$ cat src/rtl/lif_array_if.sv
// Bus bundle for lif_array: time-step strobe, input currents, config write port and
// registered spike/state outputs.
interface lif_array_if #(
    parameter int unsigned N = 4,
    parameter int unsigned W = 8
);
    logic             step;
    logic [N*W-1:0]   current;
    logic             cfg_we;
    logic [1:0]       cfg_addr;
    logic [W-1:0]     cfg_wdata;
    logic [N-1:0]     spike;
    logic [N*W-1:0]   state;

    modport master (
        output step, current, cfg_we, cfg_addr, cfg_wdata,
        input  spike, state
    );

    modport slave (
        input  step, current, cfg_we, cfg_addr, cfg_wdata,
        output spike, state
    );
endinterface

$ cat src/rtl/lif_array.sv
// Array of N leaky integrate-and-fire neurons sharing one threshold/mode/refractory config.
// Optional feature: define LIF_REFRACTORY_EN to add per-neuron refractory counters.
module lif_array #(
    parameter int unsigned N          = 4,
    parameter int unsigned W          = 8,
    parameter int unsigned BETA_SHIFT = 1,
    parameter int unsigned REFRAC_W   = 4
) (
    input  logic         clk,
    input  logic         rst_n,
    lif_array_if.slave   bus
);

    localparam logic [W-1:0] THRESH_RST  = {1'b0, {(W-1){1'b1}}};
    localparam logic [1:0]   ADDR_THRESH = 2'd0;
    localparam logic [1:0]   ADDR_REFRAC = 2'd1;
    localparam logic [1:0]   ADDR_MODE   = 2'd2;

    if (BETA_SHIFT >= W || REFRAC_W == 0 || REFRAC_W > W) begin : g_param_err
        $error("lif_array: BETA_SHIFT must be < W and REFRAC_W in 1..W");
    end

    logic [W-1:0]   thresh_q, thresh_d;
    logic           mode_q, mode_d;
    logic [W-1:0]   state_q [N];
    logic [W-1:0]   state_d [N];
    logic [N-1:0]   spike_q, spike_d;

    logic [W-1:0]   cur  [N];
    logic [W-1:0]   leak [N];
    logic [W:0]     sum_w [N];
    logic [W-1:0]   sum  [N];

`ifdef LIF_REFRACTORY_EN
    logic [REFRAC_W-1:0] period_q, period_d;
    logic [REFRAC_W-1:0] cnt_q [N];
    logic [REFRAC_W-1:0] cnt_d [N];
`endif

    // Config writes land on this edge; neuron update below still sees the _q values.
    always_comb begin
        thresh_d = thresh_q;
        mode_d   = mode_q;
`ifdef LIF_REFRACTORY_EN
        period_d = period_q;
`endif
        if (bus.cfg_we) begin
            case (bus.cfg_addr)
                ADDR_THRESH: thresh_d = bus.cfg_wdata;
                ADDR_MODE:   mode_d   = bus.cfg_wdata[0];
`ifdef LIF_REFRACTORY_EN
                ADDR_REFRAC: period_d = bus.cfg_wdata[REFRAC_W-1:0];
`endif
                default: ;
            endcase
        end
    end

    // Per-neuron integrate, saturate, fire and reset; neurons are fully independent.
    always_comb begin
        for (int i = 0; i < N; i++) begin
            cur[i]     = bus.current[i*W +: W];
            leak[i]    = state_q[i] >> BETA_SHIFT;
            sum_w[i]   = {1'b0, cur[i]} + {1'b0, leak[i]};
            sum[i]     = sum_w[i][W] ? {W{1'b1}} : sum_w[i][W-1:0];
            state_d[i] = state_q[i];
            spike_d[i] = 1'b0;
`ifdef LIF_REFRACTORY_EN
            cnt_d[i]   = cnt_q[i];
`endif
            if (bus.step) begin
`ifdef LIF_REFRACTORY_EN
                if (cnt_q[i] != '0) begin
                    cnt_d[i]   = cnt_q[i] - REFRAC_W'(1);
                    state_d[i] = leak[i];
                end else
`endif
                if (sum[i] >= thresh_q) begin
                    spike_d[i] = 1'b1;
                    state_d[i] = mode_q ? (sum[i] - thresh_q) : '0;
`ifdef LIF_REFRACTORY_EN
                    cnt_d[i]   = period_q;
`endif
                end else begin
                    state_d[i] = sum[i];
                end
            end
        end
    end

    always_ff @(posedge clk) begin
        if (!rst_n) begin
            thresh_q <= THRESH_RST;
            mode_q   <= 1'b0;
            spike_q  <= '0;
            for (int i = 0; i < N; i++) begin
                state_q[i] <= '0;
            end
`ifdef LIF_REFRACTORY_EN
            period_q <= '0;
            for (int i = 0; i < N; i++) begin
                cnt_q[i] <= '0;
            end
`endif
        end else begin
            thresh_q <= thresh_d;
            mode_q   <= mode_d;
            spike_q  <= spike_d;
            for (int i = 0; i < N; i++) begin
                state_q[i] <= state_d[i];
            end
`ifdef LIF_REFRACTORY_EN
            period_q <= period_d;
            for (int i = 0; i < N; i++) begin
                cnt_q[i] <= cnt_d[i];
            end
`endif
        end
    end

    for (genvar g = 0; g < N; g++) begin : g_pack
        assign bus.state[g*W +: W] = state_q[g];
    end
    assign bus.spike = spike_q;

endmodule

$ cat src/flat_wrapper.sv
// flat-port wrapper written by rule: the top's interface ports become plain ports
module lif_array_flat 
#(
    parameter int unsigned N          = 4,
    parameter int unsigned W          = 8,
    parameter int unsigned BETA_SHIFT = 1,
    parameter int unsigned REFRAC_W   = 4
)
  (clk, rst_n, bus_step, bus_current, bus_cfg_we, bus_cfg_addr, bus_cfg_wdata, bus_spike, bus_state);
  lif_array_if #(.N(N), .W(W)) bus_i ();
  input  logic clk;
  input  logic rst_n;
  input wire logic [$bits(bus_i.step)-1:0] bus_step;
  input wire logic [$bits(bus_i.current)-1:0] bus_current;
  input wire logic [$bits(bus_i.cfg_we)-1:0] bus_cfg_we;
  input wire logic [$bits(bus_i.cfg_addr)-1:0] bus_cfg_addr;
  input wire logic [$bits(bus_i.cfg_wdata)-1:0] bus_cfg_wdata;
  output wire logic [$bits(bus_i.spike)-1:0] bus_spike;
  output wire logic [$bits(bus_i.state)-1:0] bus_state;
  assign bus_i.step = bus_step;
  assign bus_i.current = bus_current;
  assign bus_i.cfg_we = bus_cfg_we;
  assign bus_i.cfg_addr = bus_cfg_addr;
  assign bus_i.cfg_wdata = bus_cfg_wdata;
  assign bus_spike = bus_i.spike;
  assign bus_state = bus_i.state;
  lif_array #(.N(N), .W(W), .BETA_SHIFT(BETA_SHIFT), .REFRAC_W(REFRAC_W)) u_core (.clk(clk), .rst_n(rst_n), .bus(bus_i));
endmodule
$ cat config.mk
export PLATFORM = asap7
export DESIGN_NAME = lif_array_flat
export DESIGN_NICKNAME = d
export VERILOG_FILES = /design/src/rtl/lif_array_if.sv /design/src/rtl/lif_array.sv /design/src/flat_wrapper.sv
export SDC_FILE = /design/constraint.sdc
export NUM_CORES = 1
export LEC_CHECK = 0
export BUFFER_PORTS_ARGS = -buffer_cell BUFx2_ASAP7_75t_R
export CAP_MARGIN = 20
export CORE_UTILIZATION = 61
export CORNER = TC
export CTS_CLUSTER_DIAMETER = 40
export DETAILED_ROUTE_END_ITERATION = 10
export GPL_ROUTABILITY_DRIVEN = 0
export PLACE_DENSITY_LB_ADDON = 0.08
export SYNTH_ARGS = -nofsm -noshare
export SYNTH_HDL_FRONTEND = slang
export SYNTH_SLANG_ARGS = --single-unit
$ cat constraint.sdc
# times in ps, capacitances in fF
create_clock -name clk -period 690 [get_ports clk]
set_clock_uncertainty 15 [all_clocks]
set_input_delay 103.5 -clock clk [delete_from_list [all_inputs] [get_ports clk]]
set_output_delay 103.5 -clock clk [all_outputs]
set_load 1 [all_outputs]
==> results_dict.tcl <==
set metrics [dict create \
    outcome "completed" \
    global_route.overflow_total 0 \
    cp.buffers_inverters 1 \
    critical_path.cell_chain "INVx1 -> NAND2x1 -> FAx1 -> MAJx2 -> MAJx2 -> AO21x1 -> OR2x2 -> NOR2x1 -> FAx1 -> OR2x2 -> AOI211x1 -> OR4x1 -> AO222x2 -> AO222x2 -> NAND2x2 -> AND5x1 -> OR3x1" \
    mostFrequentLayoutCells "82 x INVx1, 81 x BUFx2, 65 x AO21x1" \
    path_max_fanout 10 \
    cell_at_the_root_of_the_clock_tree "BUFx4" \
    core-area_um2 155 \
    yosysTopAreaCell "DFFHQNx1" \
    worst-r2r-setup-slack_ps 65 \
    post_synthesis_net_count 882 \
    die_width_um 14.5 \
    placed_instance_area_um2 102 \
    max_slew.worst_pin.slew_ps 187 \
    power_per_cell_area_mw_per_mm2 5180 \
    min-delay-path-class "in2reg" \
    crit_path_start_kind "flip-flop" \
    clk_latency_ps 59 \
    drt_pass1_iterations 4 \
    synth-seq-area-share 0.138 \
    finalCritPeriodShare 0.906 \
    design.portCount 82 \
    grt_setup_unrepaired "no" \
    timing_worst_setup_path_type "reg2reg" \
    syn_avg_cell_area_um2 0.115 \
    vias_in_the_first_global_route 7390 \
    post_cts.resized_instances 0 \
    cts_hold_buffers 0 \
    netlist_area_um2 95.4 \
    clkSlewWorstSetupHoldPaths_ps 28 \
    synth.area.top_cells "DFFHQNx1 14%, XNOR2x2 7.9%, AO21x1 6.0%" \
    final-setup-viol-count 0 \
    grt_start_max_net_pins 39 \
    layout.cells.most_common "INVx1" \
    vias 7950 \
    grt_first_pass_wirelength_mm 3.48 \
    power.static_leakage_nw 84.2 \
    fmax_mhz 1600 \
    grt_use_total 0.124 \
    netlist-cell-type-count 47 \
    cts_sinks 45 \
    crit_required_ps 723 \
    die_height_um 14.5 \
    post-route-min-period_ps 625 \
    numPortBuffers 81 \
    final_design_area_no_fill_um2 102 \
    path_delay_family "simple AND/OR/NAND/NOR gates" \
    h-tree-depth 2 \
    worstSetupEndpointType "flip-flop" \
    row_count 46 \
    synth.yosys.warnings 1 \
    holdWs_ps 59.3 \
    netlist_instances 826 \
    drtIter0Drc 226 \
    ys_async_sr_fraction 0 \
    route.detailed.wl_per_inst_um 2.24 \
    netlist.area_leader.share 0.138 \
    clock_tree_from_tritoncts "built" \
    area_growth_syn_to_layout_pct 7.37 \
    ir_drop_uv 1430 \
    totalWireLength_mm 2.19 \
    start_util 0.615 \
    nets 938 \
    clk_path_buf_depth 2 \
    worst_slew_margin_rel 0.416 \
    share_of_final_layout_standard_cells_stronger_than_drive_strength_1 0.427 \
    insertedDiodeCount 0 \
    maxCapViolCount 0 \
    yosys_most_used_dff "DFFHQNx1" \
    via_per_inst 8.16 \
    post_cts.repair.setup_buffers 0 \
    final_hold_viol_count 0 \
    synth-seq-cells 45 \
    summed_negative_setup_slack_over_all_endpoints_ps 0 \
    post-route-drc-count 0 \
    tritoncts.num_buffers 5 \
    place_ws_ps 21.6 \
    report.final.slew_viol_count 0 \
    final_core_utilization 0.661 \
    ant_nets 0 \
    worst_slack_ps 65.2 \
    cp_slowest_stage_delay_ps 60 \
    timing.critical_path.slowest_stage_cell "DFFHQNx1" \
    detailed_place_hpwl_mm 1.66 \
    critPathArrivalTime_ps 657 \
    die-area_um2 210 \
]
==> routing by layer <==
metal	up-vias	GRT usage	routed length, µm	share of wire
M1	3071	-	-	-
M2	4335	0.278	802	0.37
M3	495	0.270	1120	0.51
M4	49	0.0274	216	0.099
M5	0	0.0208	45	0.021
M6	0	0	0	0
M7	-	0	0	0
==> sequential cells by signal, indices dropped and copies added (netlist names) <==
register / cells
u_core.thresh_q: 8
u_core.mode_q: 1
u_core.bus.spike: 4
u_core.state_q: 32
==> through the flow <==
stage               total power [mW]  instances
finish                         0.531        974
global route                   0.549        974
CTS                            0.529        974
detailed placement             0.483        967
global placement               0.478        967
floorplan                      0.433        826
==> final timing paths <==
kind	to	start	cells after the start
setup reg to reg	u_core.state_q[2][2]$_SDFFE_PN0P_	u_core.state_q[2][1]$_SDFFE_PN0P_	17
setup / recovery	u_core.state_q[2][2]$_SDFFE_PN0P_	u_core.state_q[2][1]$_SDFFE_PN0P_	17
hold reg to reg	u_core.state_q[0][2]$_SDFFE_PN0P_	u_core.state_q[0][2]$_SDFFE_PN0P_	1
hold / removal	u_core.mode_q$_SDFFE_PN0P_	bus_cfg_wdata[0]	2
==> cell families after synthesis <==
kind of cell             count (synthesis)  share of synthesized area
AND/OR/NAND/NOR                        302                      0.300
AO/OA/AOI/OAI                          248                      0.327
buffers and inverters                  139                     0.0821
XOR/XNOR                                62                      0.105
flip-flops                              45                      0.138
adder cells (fa/ha/maj)                 30                     0.0489
==> synthesized netlist by cell type, drive strengths merged (3+ instances only) <==
cell	number
XOR2	13
AND5	7
NAND2	41
DFFHQN	45
AO222	3
AO31	5
OAI22	4
AOI22	8
AO22	7
AND2	40
OR3	43
AO21	67
AND3	35
OR5	8
AOI211	6
NOR3	8
AO221	23
OA211	20
AO211	12
AND4	24
FA	10
NAND3	6
OA22	3
AO32	12
XNOR2	49
OA31	7
MAJ	20
BUF	45
OR2	44
NOR2	32
AOI21	11
INV	94
OR4	14
OA21	43
OAI21	12
AOI221	3
==> final cells by class <==
type / instances / area (µm²)
well taps: 92 / 2.68
flip-flops and latches: 45 / 13.1
repair buffers: 94 / 7.10
multi-input cells: 642 / 74.4
fillers: 865 / 52.5
inverters: 94 / 4.29
clock inverters: 1 / 0.0729
clock buffers: 6 / 0.714
==> where the power goes <==
part	switching (mW)	internal [mW]	total (mW)
sequential	0.0156	0.0951	0.111
combinational	0.190	0.183	0.373
clock	0.0271	0.0199	0.0470
(Power assumes the default switching activity.)
